**src/rtl/renode_ahb_subordinate_if.sv**
```systemverilog
// ============================================================================
//  Module   : renode_ahb_subordinate_if
//  Brief    : AHB-Lite subordinate port plus Renode bridge request/response port
//  Revision : 1.0  initial release
// ============================================================================
`default_nettype none

interface renode_ahb_subordinate_if #(
    parameter int ADDR_WIDTH = 32,
    parameter int DATA_WIDTH = 32
);
    logic                      HSEL;
    logic [ADDR_WIDTH-1:0]     HADDR;
    logic [1:0]                HTRANS;
    logic                      HWRITE;
    logic [2:0]                HSIZE;
    logic [2:0]                HBURST;
    logic [DATA_WIDTH-1:0]     HWDATA;
    logic                      HREADY;
    logic                      HREADYOUT;
    logic                      HRESP;
    logic [DATA_WIDTH-1:0]     HRDATA;

    logic                      req_valid;
    logic                      req_ready;
    logic                      req_write;
    logic [ADDR_WIDTH-1:0]     req_addr;
    logic [DATA_WIDTH-1:0]     req_wdata;
    logic [DATA_WIDTH/8-1:0]   req_strb;
    logic                      rsp_valid;
    logic [DATA_WIDTH-1:0]     rsp_rdata;
    logic                      rsp_error;

    modport slave (
        input  HSEL, HADDR, HTRANS, HWRITE, HSIZE, HBURST, HWDATA, HREADY,
        output HREADYOUT, HRESP, HRDATA,
        output req_valid, req_write, req_addr, req_wdata, req_strb,
        input  req_ready, rsp_valid, rsp_rdata, rsp_error
    );

    modport master (
        output HSEL, HADDR, HTRANS, HWRITE, HSIZE, HBURST, HWDATA, HREADY,
        input  HREADYOUT, HRESP, HRDATA,
        input  req_valid, req_write, req_addr, req_wdata, req_strb,
        output req_ready, rsp_valid, rsp_rdata, rsp_error
    );
endinterface

`default_nettype wire

```
**src/rtl/renode_ahb_subordinate.sv**
```systemverilog
// ============================================================================
//  Module   : renode_ahb_subordinate
//  Brief    : Terminates AHB-Lite transfers and turns each into one Renode
//             bridge request/response, with wait states and ERROR response.
//  Revision : 1.0  initial release
// ============================================================================
`default_nettype none

module renode_ahb_subordinate #(
    parameter int ADDR_WIDTH = 32,
    parameter int DATA_WIDTH = 32
) (
    input  wire logic              HCLK,
    input  wire logic              HRESETn,
    renode_ahb_subordinate_if.slave bus
);
    localparam int         c_STRB_W = DATA_WIDTH / 8;
    localparam int         c_OFS_I  = $clog2(c_STRB_W);
    localparam logic [2:0] c_OFS    = 3'(c_OFS_I);

    typedef enum logic [2:0] {
        S_IDLE = 3'd0,
        S_REQ  = 3'd1,
        S_WAIT = 3'd2,
        S_RESP = 3'd3,
        S_ERR1 = 3'd4,
        S_ERR2 = 3'd5
    } state_t;

    state_t                  r_state;
    logic                    r_hreadyout;
    logic                    r_hresp;
    logic [DATA_WIDTH-1:0]   r_hrdata;
    logic                    r_req_valid;
    logic                    r_req_write;
    logic [ADDR_WIDTH-1:0]   r_req_addr;
    logic [DATA_WIDTH-1:0]   r_wdata;
    logic [c_STRB_W-1:0]     r_req_strb;

    logic                    w_accept;
    logic                    w_illegal;
    logic [7:0]              w_mask_full;
    logic [2:0]              w_align;
    logic [c_STRB_W-1:0]     w_strb;
    logic                    w_unused;

    assign w_accept = bus.HSEL & bus.HREADY & bus.HTRANS[1];

    always_comb begin
        w_mask_full = 8'hFF;
        w_align     = 3'b111;
        case (bus.HSIZE)
            3'd0:    begin w_mask_full = 8'h01; w_align = 3'b000; end
            3'd1:    begin w_mask_full = 8'h03; w_align = 3'b001; end
            3'd2:    begin w_mask_full = 8'h0F; w_align = 3'b011; end
            default: begin w_mask_full = 8'hFF; w_align = 3'b111; end
        endcase
    end

    // Lane mask shifted to the byte offset within the data bus (little-endian).
    assign w_strb    = w_mask_full[c_STRB_W-1:0] << bus.HADDR[c_OFS_I-1:0];
    assign w_illegal = (bus.HSIZE > c_OFS) || ((bus.HADDR[2:0] & w_align) != 3'b000);
    assign w_unused  = ^bus.HBURST;

    always_ff @(posedge HCLK or negedge HRESETn) begin
        if (!HRESETn) begin
            r_state     <= S_IDLE;
            r_hreadyout <= 1'b1;
            r_hresp     <= 1'b0;
            r_hrdata    <= '0;
            r_req_valid <= 1'b0;
            r_req_write <= 1'b0;
            r_req_addr  <= '0;
            r_wdata     <= '0;
            r_req_strb  <= '0;
        end else begin
            case (r_state)
                S_IDLE, S_RESP, S_ERR2: begin
                    if (w_accept && w_illegal) begin
                        r_state     <= S_ERR1;
                        r_hreadyout <= 1'b0;
                        r_hresp     <= 1'b1;
                    end else if (w_accept) begin
                        r_state     <= S_REQ;
                        r_hreadyout <= 1'b0;
                        r_hresp     <= 1'b0;
                        r_req_valid <= 1'b1;
                        r_req_write <= bus.HWRITE;
                        r_req_addr  <= bus.HADDR;
                        r_req_strb  <= w_strb;
                    end else begin
                        r_state     <= S_IDLE;
                        r_hreadyout <= 1'b1;
                        r_hresp     <= 1'b0;
                    end
                end
                S_REQ: begin
                    if (bus.req_ready) begin
                        r_state     <= S_WAIT;
                        r_req_valid <= 1'b0;
                        r_wdata     <= bus.HWDATA;
                    end
                end
                S_WAIT: begin
                    if (bus.rsp_valid && bus.rsp_error) begin
                        r_state <= S_ERR1;
                        r_hresp <= 1'b1;
                    end else if (bus.rsp_valid) begin
                        r_state     <= S_RESP;
                        r_hreadyout <= 1'b1;
                        if (!r_req_write) begin
                            r_hrdata <= bus.rsp_rdata;
                        end
                    end
                end
                S_ERR1: begin
                    r_state     <= S_ERR2;
                    r_hreadyout <= 1'b1;
                    r_hresp     <= 1'b1;
                end
                default: begin
                    r_state     <= S_IDLE;
                    r_hreadyout <= 1'b1;
                    r_hresp     <= 1'b0;
                    r_req_valid <= 1'b0;
                end
            endcase
        end
    end

    assign bus.HREADYOUT = r_hreadyout;
    assign bus.HRESP     = r_hresp;
    assign bus.HRDATA    = r_hrdata;
    assign bus.req_valid = r_req_valid;
    assign bus.req_write = r_req_write;
    assign bus.req_addr  = r_req_addr;
    assign bus.req_strb  = r_req_strb;
    // Write data tracks HWDATA while the request is offered, then holds the handshake value.
    assign bus.req_wdata = (r_state == S_REQ) ? bus.HWDATA : r_wdata;

endmodule

`default_nettype wire

```
**src/flat_wrapper.sv**
```systemverilog
// flat-port wrapper written by rule: the top's interface ports become plain ports
module renode_ahb_subordinate_flat 
#(
    parameter int ADDR_WIDTH = 32,
    parameter int DATA_WIDTH = 32
)
  (HCLK, HRESETn, bus_HSEL, bus_HADDR, bus_HTRANS, bus_HWRITE, bus_HSIZE, bus_HBURST, bus_HWDATA, bus_HREADY, bus_HREADYOUT, bus_HRESP, bus_HRDATA, bus_req_valid, bus_req_write, bus_req_addr, bus_req_wdata, bus_req_strb, bus_req_ready, bus_rsp_valid, bus_rsp_rdata, bus_rsp_error);
  renode_ahb_subordinate_if #(.ADDR_WIDTH(ADDR_WIDTH), .DATA_WIDTH(DATA_WIDTH)) bus_i ();
  input  wire logic HCLK;
  input  wire logic HRESETn;
  input wire logic [$bits(bus_i.HSEL)-1:0] bus_HSEL;
  input wire logic [$bits(bus_i.HADDR)-1:0] bus_HADDR;
  input wire logic [$bits(bus_i.HTRANS)-1:0] bus_HTRANS;
  input wire logic [$bits(bus_i.HWRITE)-1:0] bus_HWRITE;
  input wire logic [$bits(bus_i.HSIZE)-1:0] bus_HSIZE;
  input wire logic [$bits(bus_i.HBURST)-1:0] bus_HBURST;
  input wire logic [$bits(bus_i.HWDATA)-1:0] bus_HWDATA;
  input wire logic [$bits(bus_i.HREADY)-1:0] bus_HREADY;
  output wire logic [$bits(bus_i.HREADYOUT)-1:0] bus_HREADYOUT;
  output wire logic [$bits(bus_i.HRESP)-1:0] bus_HRESP;
  output wire logic [$bits(bus_i.HRDATA)-1:0] bus_HRDATA;
  output wire logic [$bits(bus_i.req_valid)-1:0] bus_req_valid;
  output wire logic [$bits(bus_i.req_write)-1:0] bus_req_write;
  output wire logic [$bits(bus_i.req_addr)-1:0] bus_req_addr;
  output wire logic [$bits(bus_i.req_wdata)-1:0] bus_req_wdata;
  output wire logic [$bits(bus_i.req_strb)-1:0] bus_req_strb;
  input wire logic [$bits(bus_i.req_ready)-1:0] bus_req_ready;
  input wire logic [$bits(bus_i.rsp_valid)-1:0] bus_rsp_valid;
  input wire logic [$bits(bus_i.rsp_rdata)-1:0] bus_rsp_rdata;
  input wire logic [$bits(bus_i.rsp_error)-1:0] bus_rsp_error;
  assign bus_i.HSEL = bus_HSEL;
  assign bus_i.HADDR = bus_HADDR;
  assign bus_i.HTRANS = bus_HTRANS;
  assign bus_i.HWRITE = bus_HWRITE;
  assign bus_i.HSIZE = bus_HSIZE;
  assign bus_i.HBURST = bus_HBURST;
  assign bus_i.HWDATA = bus_HWDATA;
  assign bus_i.HREADY = bus_HREADY;
  assign bus_HREADYOUT = bus_i.HREADYOUT;
  assign bus_HRESP = bus_i.HRESP;
  assign bus_HRDATA = bus_i.HRDATA;
  assign bus_req_valid = bus_i.req_valid;
  assign bus_req_write = bus_i.req_write;
  assign bus_req_addr = bus_i.req_addr;
  assign bus_req_wdata = bus_i.req_wdata;
  assign bus_req_strb = bus_i.req_strb;
  assign bus_i.req_ready = bus_req_ready;
  assign bus_i.rsp_valid = bus_rsp_valid;
  assign bus_i.rsp_rdata = bus_rsp_rdata;
  assign bus_i.rsp_error = bus_rsp_error;
  renode_ahb_subordinate #(.ADDR_WIDTH(ADDR_WIDTH), .DATA_WIDTH(DATA_WIDTH)) u_core (.HCLK(HCLK), .HRESETn(HRESETn), .bus(bus_i));
endmodule
```
**config.mk**
```make
export PLATFORM = asap7
export DESIGN_NAME = renode_ahb_subordinate_flat
export DESIGN_NICKNAME = d
export VERILOG_FILES = /design/src/rtl/renode_ahb_subordinate_if.sv /design/src/rtl/renode_ahb_subordinate.sv /design/src/flat_wrapper.sv
export SDC_FILE = /design/constraint.sdc
export NUM_CORES = 1
export LEC_CHECK = 0
export BUFFER_PORTS_ARGS = -buffer_cell BUFx2_ASAP7_75t_R
export CAP_MARGIN = 10
export CORE_UTILIZATION = 39
export CORNER = TC
export DETAILED_ROUTE_END_ITERATION = 10
export PLACE_DENSITY = 0.66
export SYNTH_ARGS = -nofsm -noshare
export SYNTH_HDL_FRONTEND = slang
export SYNTH_SLANG_ARGS = --single-unit
```
**constraint.sdc**
```tcl
# times in ps, capacitances in fF
create_clock -name HCLK -period 379 [get_ports HCLK]
set_input_delay 37.9 -clock HCLK [delete_from_list [all_inputs] [get_ports HCLK]]
set_output_delay 37.9 -clock HCLK [all_outputs]
set_load 2 [all_outputs]
```
Yosys cells after proc, flatten, opt, wreduce, memory -nomap -nowiden
Cells that the tools add are included.
- latch bits: 0
- RAM bits: 0
- flip-flop bits (word level): 107
- logic and storage cells: 69
- memories kept: 0
- bits in read-only memories: 0
- bits of input ports: 112
- output and inout port bits: 104
- order comparisons: 1
- shifts and indexed selects: 1
- multiplexer cells: 21
- div/mod/pow operators: 0
- bitwise operators: 8
- reductions and logical operators: 15
- equality and inequality tests: 14
- add/sub/neg operators: 0
- $mul: 0
- operators with widths (operator ; count):
    two-way mux 32 bit ; 1
    two-way mux 3 bit ; 4
    case mux 3 bit (4 select lines) ; 1
    case mux 4 bit (3 select lines) ; 1
    two-way mux 1 bit ; 10
    equality test 3 x 2 -> 1 bit, second input constant ; 3
    case mux 3 bit (3 select lines) ; 1
    != test 2 bit, second input constant ; 4
    AND reduction 4 bit ; 2
    equality test 3 x 1 -> 1 bit, second input constant ; 2
    equality test 3 bit, second input constant ; 2
    zero test 3 bit ; 2
    case mux 1 bit (3 select lines) ; 2
    AND reduction 2 bit ; 3
    AND reduction 3 bit ; 2
    NOT 1 bit ; 5
    != test 2 x 1 -> 1 bit, second input constant ; 2
    case mux 1 bit (4 select lines) ; 1
    left shift 4 x 2 -> 4 bit ; 1
    bitwise AND 3 bit ; 1
    greater-than comparator 3 x 2 -> 1 bit, second input constant ; 1
    != test 3 x 2 -> 1 bit, second input constant ; 1
    nonzero test 3 bit ; 1
    OR reduction 3 bit ; 1
    4 further kinds ; 6

Logic depth before layout (Yosys ltp)
Gate-level depths: netlist of the first run.
- depth in word-level cells: 8
- mapped depth: 8
- mapped depth without buffers: 5

Worst setup path after synthesis of the first run
OpenSTA, ideal clock, no wires.
- path kind: register to output
- start: reg u_core.r_state[0]
- end: out bus_req_wdata[10]
- arrival time: 249.1 ps
- cell stages (with the launch flop): 7
- setup slack: 92.0 ps
- cells stage by stage: DFFASRHQNx1 -> INVx1 -> AND3x1 -> BUFx2 -> BUFx3 -> NOR2x1 -> AO21x1
- word-level cells in the longest chain between the ends: 2
- ends and longest elaborated chain (element ; RTL line ; RTL):
    from (decl) ; renode_ahb_subordinate.sv:30 ; state_t r_state;
    from (signal assigned) ; renode_ahb_subordinate.sv:67 ; r_state <= S_IDLE;
    from (signal assigned) ; renode_ahb_subordinate.sv:80 ; r_state <= S_ERR1;
    from (signal assigned) ; renode_ahb_subordinate.sv:84 ; r_state <= S_REQ;
    equality test 3 x 1 -> 1 bit ; renode_ahb_subordinate.sv:139 ; assign bus.req_wdata = (r_state == S_REQ) ? bus.HWDATA : r_wdata;
    two-way mux 32 bit ; renode_ahb_subordinate.sv:139 ;
    to (decl) ; flat_wrapper.sv:25 ; output wire logic [$bits(bus_i.req_wdata)-1:0] bus_req_wdata;
Every way passes these cells.

Worst setup path after layout of the first run
- start: reg u_core.r_state[0]
- end: out bus_req_wdata[18]
Same word-level chain as after synthesis.

==> summary.md, run 1 <==
| Metric | Value |
|---|---|
| Syn Std Cell Area | 75.2 um2 |
| Synth cell types | 27 |
| Final worst path period need | 363 ps |
| Post-synthesis sequential area ratio | 53.9% |
| Via density | 5.75 |
| Total Wirelength | 1820 um |
| Mean post-synth cell area | 0.142 um2 |
| R2r startpoint | u_core.r_state[1]$_DFFE_PN0P_ |
| Clock buffer depth | 2 |
| Leak | 75.7 nW |
| Nets | 1124 |
| Total of max-cap violations | 0 |
| N_diodes | 0 |
| Total number of vias | 6432 |
| Max-slew headroom | 49.4% |
| Die Wd | 15.9 um |
| Die Y | 15.9 um |
| H-tree depth | 3 |
| Global Route Usage Sum | 8.59% |
| CP Capture Point | bus_req_wdata[18] |
| Syn. warnings | 1 |
| Cell Rows | 51 |
| R2R setup slack | 67 ps |
| Top Metal Used | M5 |
| Clock Tree Root | BUFx4 |
| Footprint of the multi-input gates | 28.0 um2 |
| IO Pins | 216 |
| RR Endpoint | u_core.bus.req_strb[0]$_DFFE_PN0P_ |
| Clock tree sinks | 107 |
| Register area | 40.6 um2 |
| Post-synthesis cell count | 528 |
| CP required | 341 ps |
| Core area | 190 um2 |
| Pin slew with the least headroom to its limit | 162 ps |
| Routed wl M3 | 845 um |
| RSZ-0062 raised after global routing | no |
| P per Cell Area | 16300 nW/um2 |
| First-pass GRT wire length | 2810 um |
| DRT Pass-1 Iters | 3 |
| Hold Vio Cnt, Final | 0 |
| CP endpoint kind | output port |
| Hold WC Path Type | in -> async |
| PortBufs | 211 |
| M2 wire length | 660 um |
| Synth Register Bits | 107 |
| Peak supply drop | 0.00417 V |
| Arrival time at the worst endpoint | 326 ps |
| Initial Utilization | 39.5% |
| Crit path from | u_core.r_state[0]$_DFFE_PN0P_ |
| Antenna-violating nets left | 0 |
| Routability cong. | 0.546 |
| Drt wl/cell | 1.63 um |
| Overflow after GRT | 0 |
| Fin Hold WS | 2.14 ps |
| Clock transition at path regs | 33 ps |
| Setup CP Type | reg -> out |
| DRT iter0 DRCs | 134 |
| Die footprint | 252 um2 |
| TritonCTS clock tree | built |
| Outcome | finished, final reports clean |
| Setup TNS | 0 ps |
| Clock Latency Late Sink | 68 ps |
| Final Setup Violations | 0 |
| M4 wire length | 194 um |
| Fill count | 979 |
| Clk_skew | 5.50 ps |
| Period utilization | 95.9% |
| CTS buffer count | 9 |
| Vias in the first global route | 6009 |
| Worst-path maximum fanout | 52 |
| Fmax | 2750 MHz |
| Worst r2r path cells | 7 |
| Layout cell share with drive strength beyond 1 | 46.8% |
| CP startpoint kind | flip-flop |
| DRC viols | 0 |
| DP Wirelength | 1220 um |
| Max Transition Viols Final | 0 |
| Pin count of the biggest net entering global routing | 65 |
| Synth-to-Final Area Change | 48.3% |
final cells by class:
| type | instances | share of cell area (%) |
|---|---|---|
| Tie cell | 107 | 4.20 |
| Tap cell | 102 | 2.67 |
| Clock inverter | 6 | 0.980 |
| Sequential cell | 107 | 36.4 |
| Multi-Input combinational cell | 309 | 25.1 |
| Inverter | 81 | 3.19 |
| Timing Repair Buffer | 397 | 26.5 |
| Clock buffer | 10 | 1.01 |
worst max-delay path, stage by stage, from the launching register on:
cell	delay, ps
DFFASRHQNx1	69
INVx1	23
AND3x1	37
BUFx10	36
NOR2x1	20
AO21x1	25
BUFx2	23
layer usage:
metal  up-vias  GRT usage [%]
M1        2512              -
M2        3408           18.5
M3         389           16.4
M4         123           3.68
M5           0           3.90
M6           0              0
M7           -              0
through the flow:
step / setup slack, ps / area, um2 / power [mW] / instances / utilization, %
finish: 15.6 / 112 / 1.82 / 1119 / 58.6
global route: 5.41 / 112 / 1.89 / 1119 / 58.6
CTS: 10.9 / 109 / 1.81 / 1083 / 57.2
detailed placement: 74.4 / 96.4 / 1.60 / 927 / 50.6
global placement: 75.4 / 96.4 / 1.59 / 927 / 50.6
floorplan: 92.0 / 79.9 / 1.33 / 634 / -
layout by cell type (no fill, tap or decap), types with 2 or more instances in the layout:
master,instances
NAND2x1,4
BUFx6f,3
AND3x1,4
DFFASRHQNx1,107
AND2x2,37
OA21x2,10
BUFx10,3
BUFx4,9
NOR2x1,98
OA211x2,2
INVx6,2
OR3x1,5
INVx1,80
OR4x1,4
TIEHIx1,107
BUFx3,9
BUFx2,383
AOI21x1,3
AO21x2,10
AO21x1,125
power by group:
group          switching (mW)  internal, mW  total [mW]
sequential              0.104         0.553       0.657
clock                   0.123        0.0656       0.189
combinational           0.458         0.512       0.970
flip-flops by register name, indices dropped and copies added, names as in the netlist:
signal                flops
u_core.bus.req_valid      1
u_core.r_wdata           32
u_core.bus.HREADYOUT      1
u_core.bus.req_write      1
u_core.bus.req_strb       4
u_core.r_state            3
u_core.bus.req_addr      32
u_core.bus.HRDATA        32
u_core.bus.HRESP          1
logic make-up after synthesis:
| kind of cell | Yosys count | share of synthesized area [%] |
|---|---|---|
| buffers and inverters | 111 | 8.78 |
| AO/OA/AOI/OAI | 152 | 18.5 |
| other | 1 | 0.0582 |
| flip-flops | 107 | 53.9 |
| AND/OR/NAND/NOR | 155 | 18.3 |
| XOR/XNOR | 2 | 0.426 |
cell usage after synthesis:
cell type / n / area share [%]
AO21x1: 125 / 15
DFFASRHQNx1: 107 / 54
NOR2x1: 98 / 11
INVx1: 80 / 4.7
AND2x2: 37 / 4.3
BUFx3: 13 / 1.5
AO21x2: 10 / 1.4
OA21x2: 10 / 1.4
BUFx2: 9 / 0.87
BUFx6f: 6 / 1.2
OR3x1: 5 / 0.58
AND3x1: 4 / 0.47
NAND2x1: 4 / 0.47
OR4x1: 4 / 0.54
AOI21x1: 3 / 0.47
OA211x2: 2 / 0.31
AND4x1: 1 / 0.14
AO211x2: 1 / 0.31
BUFx12f: 1 / 0.35
BUFx4f: 1 / 0.16
INVx2: 1 / 0.078
NAND3x1: 1 / 0.21
NOR3x1: 1 / 0.21
OAI21x1: 1 / 0.16
TIEHIx1: 1 / 0.058
XNOR2x2: 1 / 0.21
XOR2x2: 1 / 0.21
how the worst min path moves through the flow:
stage	to	slack (ps)	cells after the start
floorplan	u_core.bus.HREADYOUT$_DFFE_PN1P_	11	0
global placement	u_core.bus.req_strb[0]$_DFFE_PN0P_	57	1
detailed placement	u_core.bus.req_strb[0]$_DFFE_PN0P_	57	1
CTS	u_core.r_wdata[8]$_DFFE_PN0P_	0.09	3
global route	u_core.r_wdata[22]$_DFFE_PN0P_	0.01	3
finish	u_core.r_wdata[7]$_DFFE_PN0P_	2	2
repair_timing:
action                     CTS  global route
setup endpoints to repair   25            13
gates resized for setup      0             2
gates cloned                 0             0
hold buffers               139            34
setup buffers                1             2
hold endpoints to repair   143            34
Note: power is estimated with default switching activity, not from simulation.
==> run 2, diff against run 1 <==
--- a/config.mk
+++ b/config.mk
@@ -7,10 +7,12 @@
 export LEC_CHECK = 0
 export BUFFER_PORTS_ARGS = -buffer_cell BUFx2_ASAP7_75t_R
 export CAP_MARGIN = 10
+export CORE_ASPECT_RATIO = 1.2
 export CORE_UTILIZATION = 39
 export CORNER = TC
 export DETAILED_ROUTE_END_ITERATION = 10
 export PLACE_DENSITY = 0.66
+export SETUP_SLACK_MARGIN = 50.0
 export SYNTH_ARGS = -nofsm -noshare
 export SYNTH_HDL_FRONTEND = slang
 export SYNTH_SLANG_ARGS = --single-unit
==> summary.md, run 2 (synthesis results as in run 1) <==
| Metric | Value |
|---|---|
| Outcome | finished with violations |
| Failing checks | hold timing |
| Antenna-violating nets left | 0 |
| Pin count of the biggest net entering global routing | 65 |
| Post-layout util | 57.7% |
| Total of max-cap violations | 0 |
| DRT iter0 DRCs | 145 |
| Clock buffer depth | 2 |
| Period utilization | 84.9% |
| Final Setup Violations | 0 |
| Vias in the first global route | 5950 |
| Most frequent cells in the layout | BUFx2, AO21x1, DFFASRHQNx1, TIEHIx1, NOR2x1 |
| Max Transition Viols Final | 0 |
| Global routing usage on M4 | 3.90% |
| Stages on worst setup path | 6 |
| CP required | 341 ps |
| DP Wirelength | 1200 um |
| Total number of vias | 6212 |
| Hold WC Path Type | in -> async |
| Internal power consumption | 1.15 mW |
| Max stage delay on crit path | 72 ps |
| CP endpoint kind | output port |
| Die footprint | 253 um2 |
| PortBufs | 211 |
| Total placed cells including tap cells | 934 |
| Final cell count without fillers | 1102 |
| Drt wl/cell | 1.62 um |
| Pin slew with the least headroom to its limit | 178 ps |
| Comb power frac | 54.0% |
| Via density | 5.64 |
| Routability cong. | 0.548 |
| DRT Pass-1 Iters | 4 |
| Final worst slack | 57.2 ps |
| N_diodes | 0 |
| Max-slew headroom | 44.5% |
| Die Wd | 14.7 um |
| Net Switching | 676 uW |
| Total Wirelength | 1790 um |
| IO Pins | 216 |
| Die Y | 17.2 um |
| TritonCTS clock tree | built |
| Leak | 74.9 nW |
| Final worst path period need | 322 ps |
| CTS buffer count | 9 |
| Worst-path maximum fanout | 17 |
| Bufs and invs on worst path | 3 |
| Gr busiest metal | M2 |
| Worst path slowest cell | DFFASRHQNx1 |
| Clock Latency Late Sink | 67 ps |
| Crit path from | u_core.r_state[0]$_DFFE_PN0P_ |
| Peak supply drop | 0.00482 V |
| Delay-heaviest family, CP | flip-flops |
| RSZ-0062 raised after global routing | yes |
| Clk_skew | 5.45 ps |
| Layout cell share with drive strength beyond 1 | 45.6% |
| Clock tree sinks | 107 |
| H-tree depth | 3 |
| Sequential power share | 35.8% |
| Setup CP Type | reg -> out |
| Most common cell after layout, fill and taps aside | BUFx2 |
| Fin Hold WS | -4.30 ps |
| R2r startpoint | u_core.r_state[1]$_DFFE_PN0P_ |
| Worst-path cell chain | INVx2, AND3x4, BUFx16f, NOR2x1, AO21x1, BUFx2 |
| DRC viols | 0 |
| Global Route Usage Sum | 8.47% |
| Synth-to-Final Area Change | 46.6% |
| GR Layer Usage M3 | 16.6% |
| Worst r2r path cells | 7 |
| Setup WS pre-CTS | 67.8 ps |
| Sw frac | 37.0% |
| Clock Tree Root | BUFx4 |
| Fmax | 3110 MHz |
| Core area | 191 um2 |
| Initial Utilization | 39.4% |
| Clock transition at path regs | 32 ps |
| P per Cell Area | 16600 nW/um2 |
| Cell Rows | 56 |
| Hold Vio Cnt, Final | 2 |
| Overflow after GRT | 0 |
| Nets | 1097 |
| M2 GRT Util | 18.4% |
| Clk network pwr share | 10.2% |
| CP startpoint kind | flip-flop |
| First-pass GRT wire length | 2790 um |
| Setup TNS | 0 ps |
| Arrival time at the worst endpoint | 284 ps |
## run 2: worst paths after layout
path	end	slack [ps]
worst max-delay path	bus_req_wdata[5]	57
worst min register to register	u_core.bus.req_strb[0]$_DFFE_PN0P_	56
worst min-delay path	u_core.r_wdata[21]$_DFFE_PN0P_	-4
worst max register to register	u_core.bus.HRDATA[14]$_DFFE_PN0P_	57
min in group HCLK	u_core.bus.req_addr[8]$_DFFE_PN0P_	4
max in group asynchronous	u_core.bus.req_addr[11]$_DFFE_PN0P_	287
## run 2: repair_timing
| action | CTS | global route |
|---|---|---|
| setup endpoints to repair | 32 | 38 |
| resized for setup | 12 | 4 |
| hold buffers | 116 | 29 |
| setup buffers | 5 | 0 |
| gates cloned | 2 | 0 |
| hold endpoints to repair | 137 | 29 |
## run 2: power by group through the flow
stage	clock (mW)	sequential [mW]	combinational (mW)
4_1_cts	0.190	0.655	0.978
5_1_grt	0.198	0.663	1.04
2_1_floorplan	0	0.658	0.668
6_report	0.186	0.654	0.987
3_5_place_dp	0	0.670	0.923
3_3_place_gp	0	0.667	0.920
## run 2: through the flow
stage               total power, mW  instance area (um2)
finish                         1.83                  110
floorplan                      1.33                 79.9
global route                   1.90                  110
detailed placement             1.59                 96.5
global placement               1.59                 96.5
CTS                            1.82                  108
## run 2: layout make-up
| type | instances | area [um2] |
|---|---|---|
| clock buffer | 12 | 1.37 |
| clock inverter | 4 | 0.583 |
| fill | 1038 | 80.8 |
| inverter | 81 | 3.57 |
| multi-input combinational | 309 | 28.1 |
| sequential | 107 | 40.6 |
| tap | 112 | 3.27 |
| tie | 107 | 4.68 |
| timing repair buffer | 370 | 28.1 |
## run 2: layer usage
layer  routed length, um  share of wire (%)  vias to the layer above
M5                    83                4.6                        0
M7                     0                  0                        -
M6                     0                  0                        0
M3                   856                 48                      385
M2                   634                 35                     3257
M4                   213                 12                      112
M1                     -                  -                     2458
==> run 3, diff against run 2 <==
--- a/config.mk
+++ b/config.mk
@@ -11,7 +11,7 @@
 export CORE_UTILIZATION = 39
 export CORNER = TC
 export DETAILED_ROUTE_END_ITERATION = 10
-export PLACE_DENSITY = 0.66
+export PLACE_DENSITY = 0.68
 export SETUP_SLACK_MARGIN = 50.0
 export SYNTH_ARGS = -nofsm -noshare
 export SYNTH_HDL_FRONTEND = slang
==> constraint.sdc (replaced) <==
# times in ps, capacitances in fF
create_clock -name HCLK -period 280 [get_ports HCLK]
set_input_delay 28 -clock HCLK [delete_from_list [all_inputs] [get_ports HCLK]]
set_output_delay 28 -clock HCLK [all_outputs]
set_load 2 [all_outputs]
==> summary.md, run 3 (synthesis results as in run 1) <==
| Metric | Value |
|---|---|
| CP startpoint kind | flip-flop |
| Clock tree sinks | 107 |
| Global Route Usage Sum | 9.40% |
| Clk_skew | 5.02 ps |
| Die footprint | 253 um2 |
| Routed wl M3 | 1080 um |
| Pwr Total | 2.78 mW |
| TritonCTS clock tree | built |
| Worst-path cell chain | INVx2, AND3x4, BUFx12f, NOR2x1, AO21x1, BUFx2 |
| Leak | 104 nW |
| Most frequent cells in the layout | BUFx2, AO21x1, DFFASRHQNx1, TIEHIx1, INVx1 |
| Final worst slack | -32.1 ps |
| Cell area after placement | 98.1 um2 |
| Setup TNS | -2234 ps |
| CP required | 252 ps |
| Nets | 1207 |
| Worst-path maximum fanout | 9 |
| Antenna-violating nets left | 0 |
| DRT iter0 DRCs | 117 |
| Setup CP Type | reg -> out |
| Arrival time at the worst endpoint | 284 ps |
| Pin count of the biggest net entering global routing | 35 |
| Worst path slowest cell | DFFASRHQNx1 |
| First-pass GRT wire length | 3090 um |
| RSZ-0062 raised after global routing | yes |
| Initial Utilization | 39.4% |
| Clock buffer depth | 2 |
| M4 wire length | 214 um |
| Total placed cells including tap cells | 949 |
| DRC viols | 0 |
| Max-slew headroom | 64.1% |
| N_diodes | 0 |
| M2 wire length | 654 um |
| Post-layout util | 66.3% |
| Peak supply drop | 0.00542 V |
| CP endpoint kind | output port |
| CTS buffer count | 9 |
| Via density | 5.70 |
| Design area | 127 um2 |
| PortBufs | 211 |
| Fin Hold WS | 5.33 ps |
| R2R setup slack | -31 ps |
| Final worst path period need | 312 ps |
| Total of max-cap violations | 0 |
| Pin slew with the least headroom to its limit | 115 ps |
| Final Setup Violations | 100 |
| Clock Tree Root | BUFx4 |
| Clock Latency Late Sink | 67 ps |
| Total number of vias | 6904 |
| P per Cell Area | 22000 nW/um2 |
| Die Y | 17.2 um |
| Fmax | 3200 MHz |
| Vias in the first global route | 6749 |
| Worst r2r path cells | 10 |
| Setup WS pre-CTS | -2.05 ps |
| Max stage delay on crit path | 71 ps |
| Final cell count without fillers | 1212 |
| Clock transition at path regs | 32 ps |
| Synth-to-Final Area Change | 68.5% |
| Core area | 191 um2 |
| IO Pins | 216 |
| DP Wirelength | 1250 um |
| Routability cong. | 0.540 |
| Crit path from | u_core.r_state[0]$_DFFE_PN0P_ |
| Failing checks | setup timing |
| H-tree depth | 3 |
| DRT Pass-1 Iters | 4 |
| Period utilization | 111% |
| R2r startpoint | u_core.r_state[1]$_DFFE_PN0P_ |
| Overflow after GRT | 0 |
| Layout cell share with drive strength beyond 1 | 55.5% |
| Cell Rows | 56 |
| Hold Vio Cnt, Final | 0 |
| Hold WC Path Type | in -> reg |
| Total Wirelength | 2050 um |
| CP Capture Point | bus_req_wdata[1] |
| Outcome | finished with violations |
| Drt wl/cell | 1.69 um |
| Max Transition Viols Final | 0 |
| Die Wd | 14.7 um |
| RR Endpoint | u_core.bus.req_addr[7]$_DFFE_PN0P_ |
| Most common cell after layout, fill and taps aside | BUFx2 |
[run 3: cell types whose count changed in the layout (fill, tap and decap cells not counted), sizes merged]
cell	delta
INV	+1
BUF	+107
AND3	+2
[run 3: report_power, final]
part	switching (mW)	internal, mW
clock network	0.159	0.0993
logic	0.696	0.903
registers	0.177	0.749
[run 3: layout make-up]
cell class                      count  area (um2)
Sequential cell                   107        40.6
Inverter                           81        3.69
Multi-Input combinational cell    311        31.4
Tie cell                          107        4.68
Timing Repair Buffer              478        41.1
Clock inverter                      5       0.714
Clock buffer                       11        1.33
Tap cell                          112        3.27
Fill cell                         929        64.3
[run 3: how the worst min path moves through the flow]
stage / start / endpoint / slack [ps] / depth (start not counted)
2_1_floorplan: HRESETn / u_core.bus.HREADYOUT$_DFFE_PN1P_ / 1 / 0
3_3_place_gp: HRESETn / u_core.r_wdata[6]$_DFFE_PN0P_ / 40 / 1
3_5_place_dp: HRESETn / u_core.r_wdata[6]$_DFFE_PN0P_ / 42 / 1
4_1_cts: bus_HSEL / u_core.bus.HREADYOUT$_DFFE_PN1P_ / -4 / 3
5_1_grt: bus_rsp_error / u_core.bus.HREADYOUT$_DFFE_PN1P_ / 1 / 4
6_report: bus_HTRANS[1] / u_core.bus.req_valid$_DFFE_PN0P_ / 5 / 4
[run 3: repair_timing]
item,CTS,global route
gates resized for setup,83,92
hold buffers,198,5
endpoints found under the hold margin,125,4
pin swaps,12,17
setup buffers,9,12
setup endpoints to repair,136,138
cloned,12,11
[run 3: worst max-delay path, delay by kind of cell, from the launching register on]
family	cells	cell delay, ps
AOI/OAI and AO/OA	1	23
buffers and inverters	3	66
DFF	1	71
and+or+nand+nor	2	51
[run 3: routing by layer]
layer / track usage (%) / up-vias / share of wire (%)
M5: 3.43 / 0 / 4.5
M7: 0 / - / 0
M6: 0 / 0 / 0
M3: 21.0 / 440 / 53
M2: 18.0 / 3652 / 32
M4: 3.20 / 130 / 10
M1: - / 2682 / -
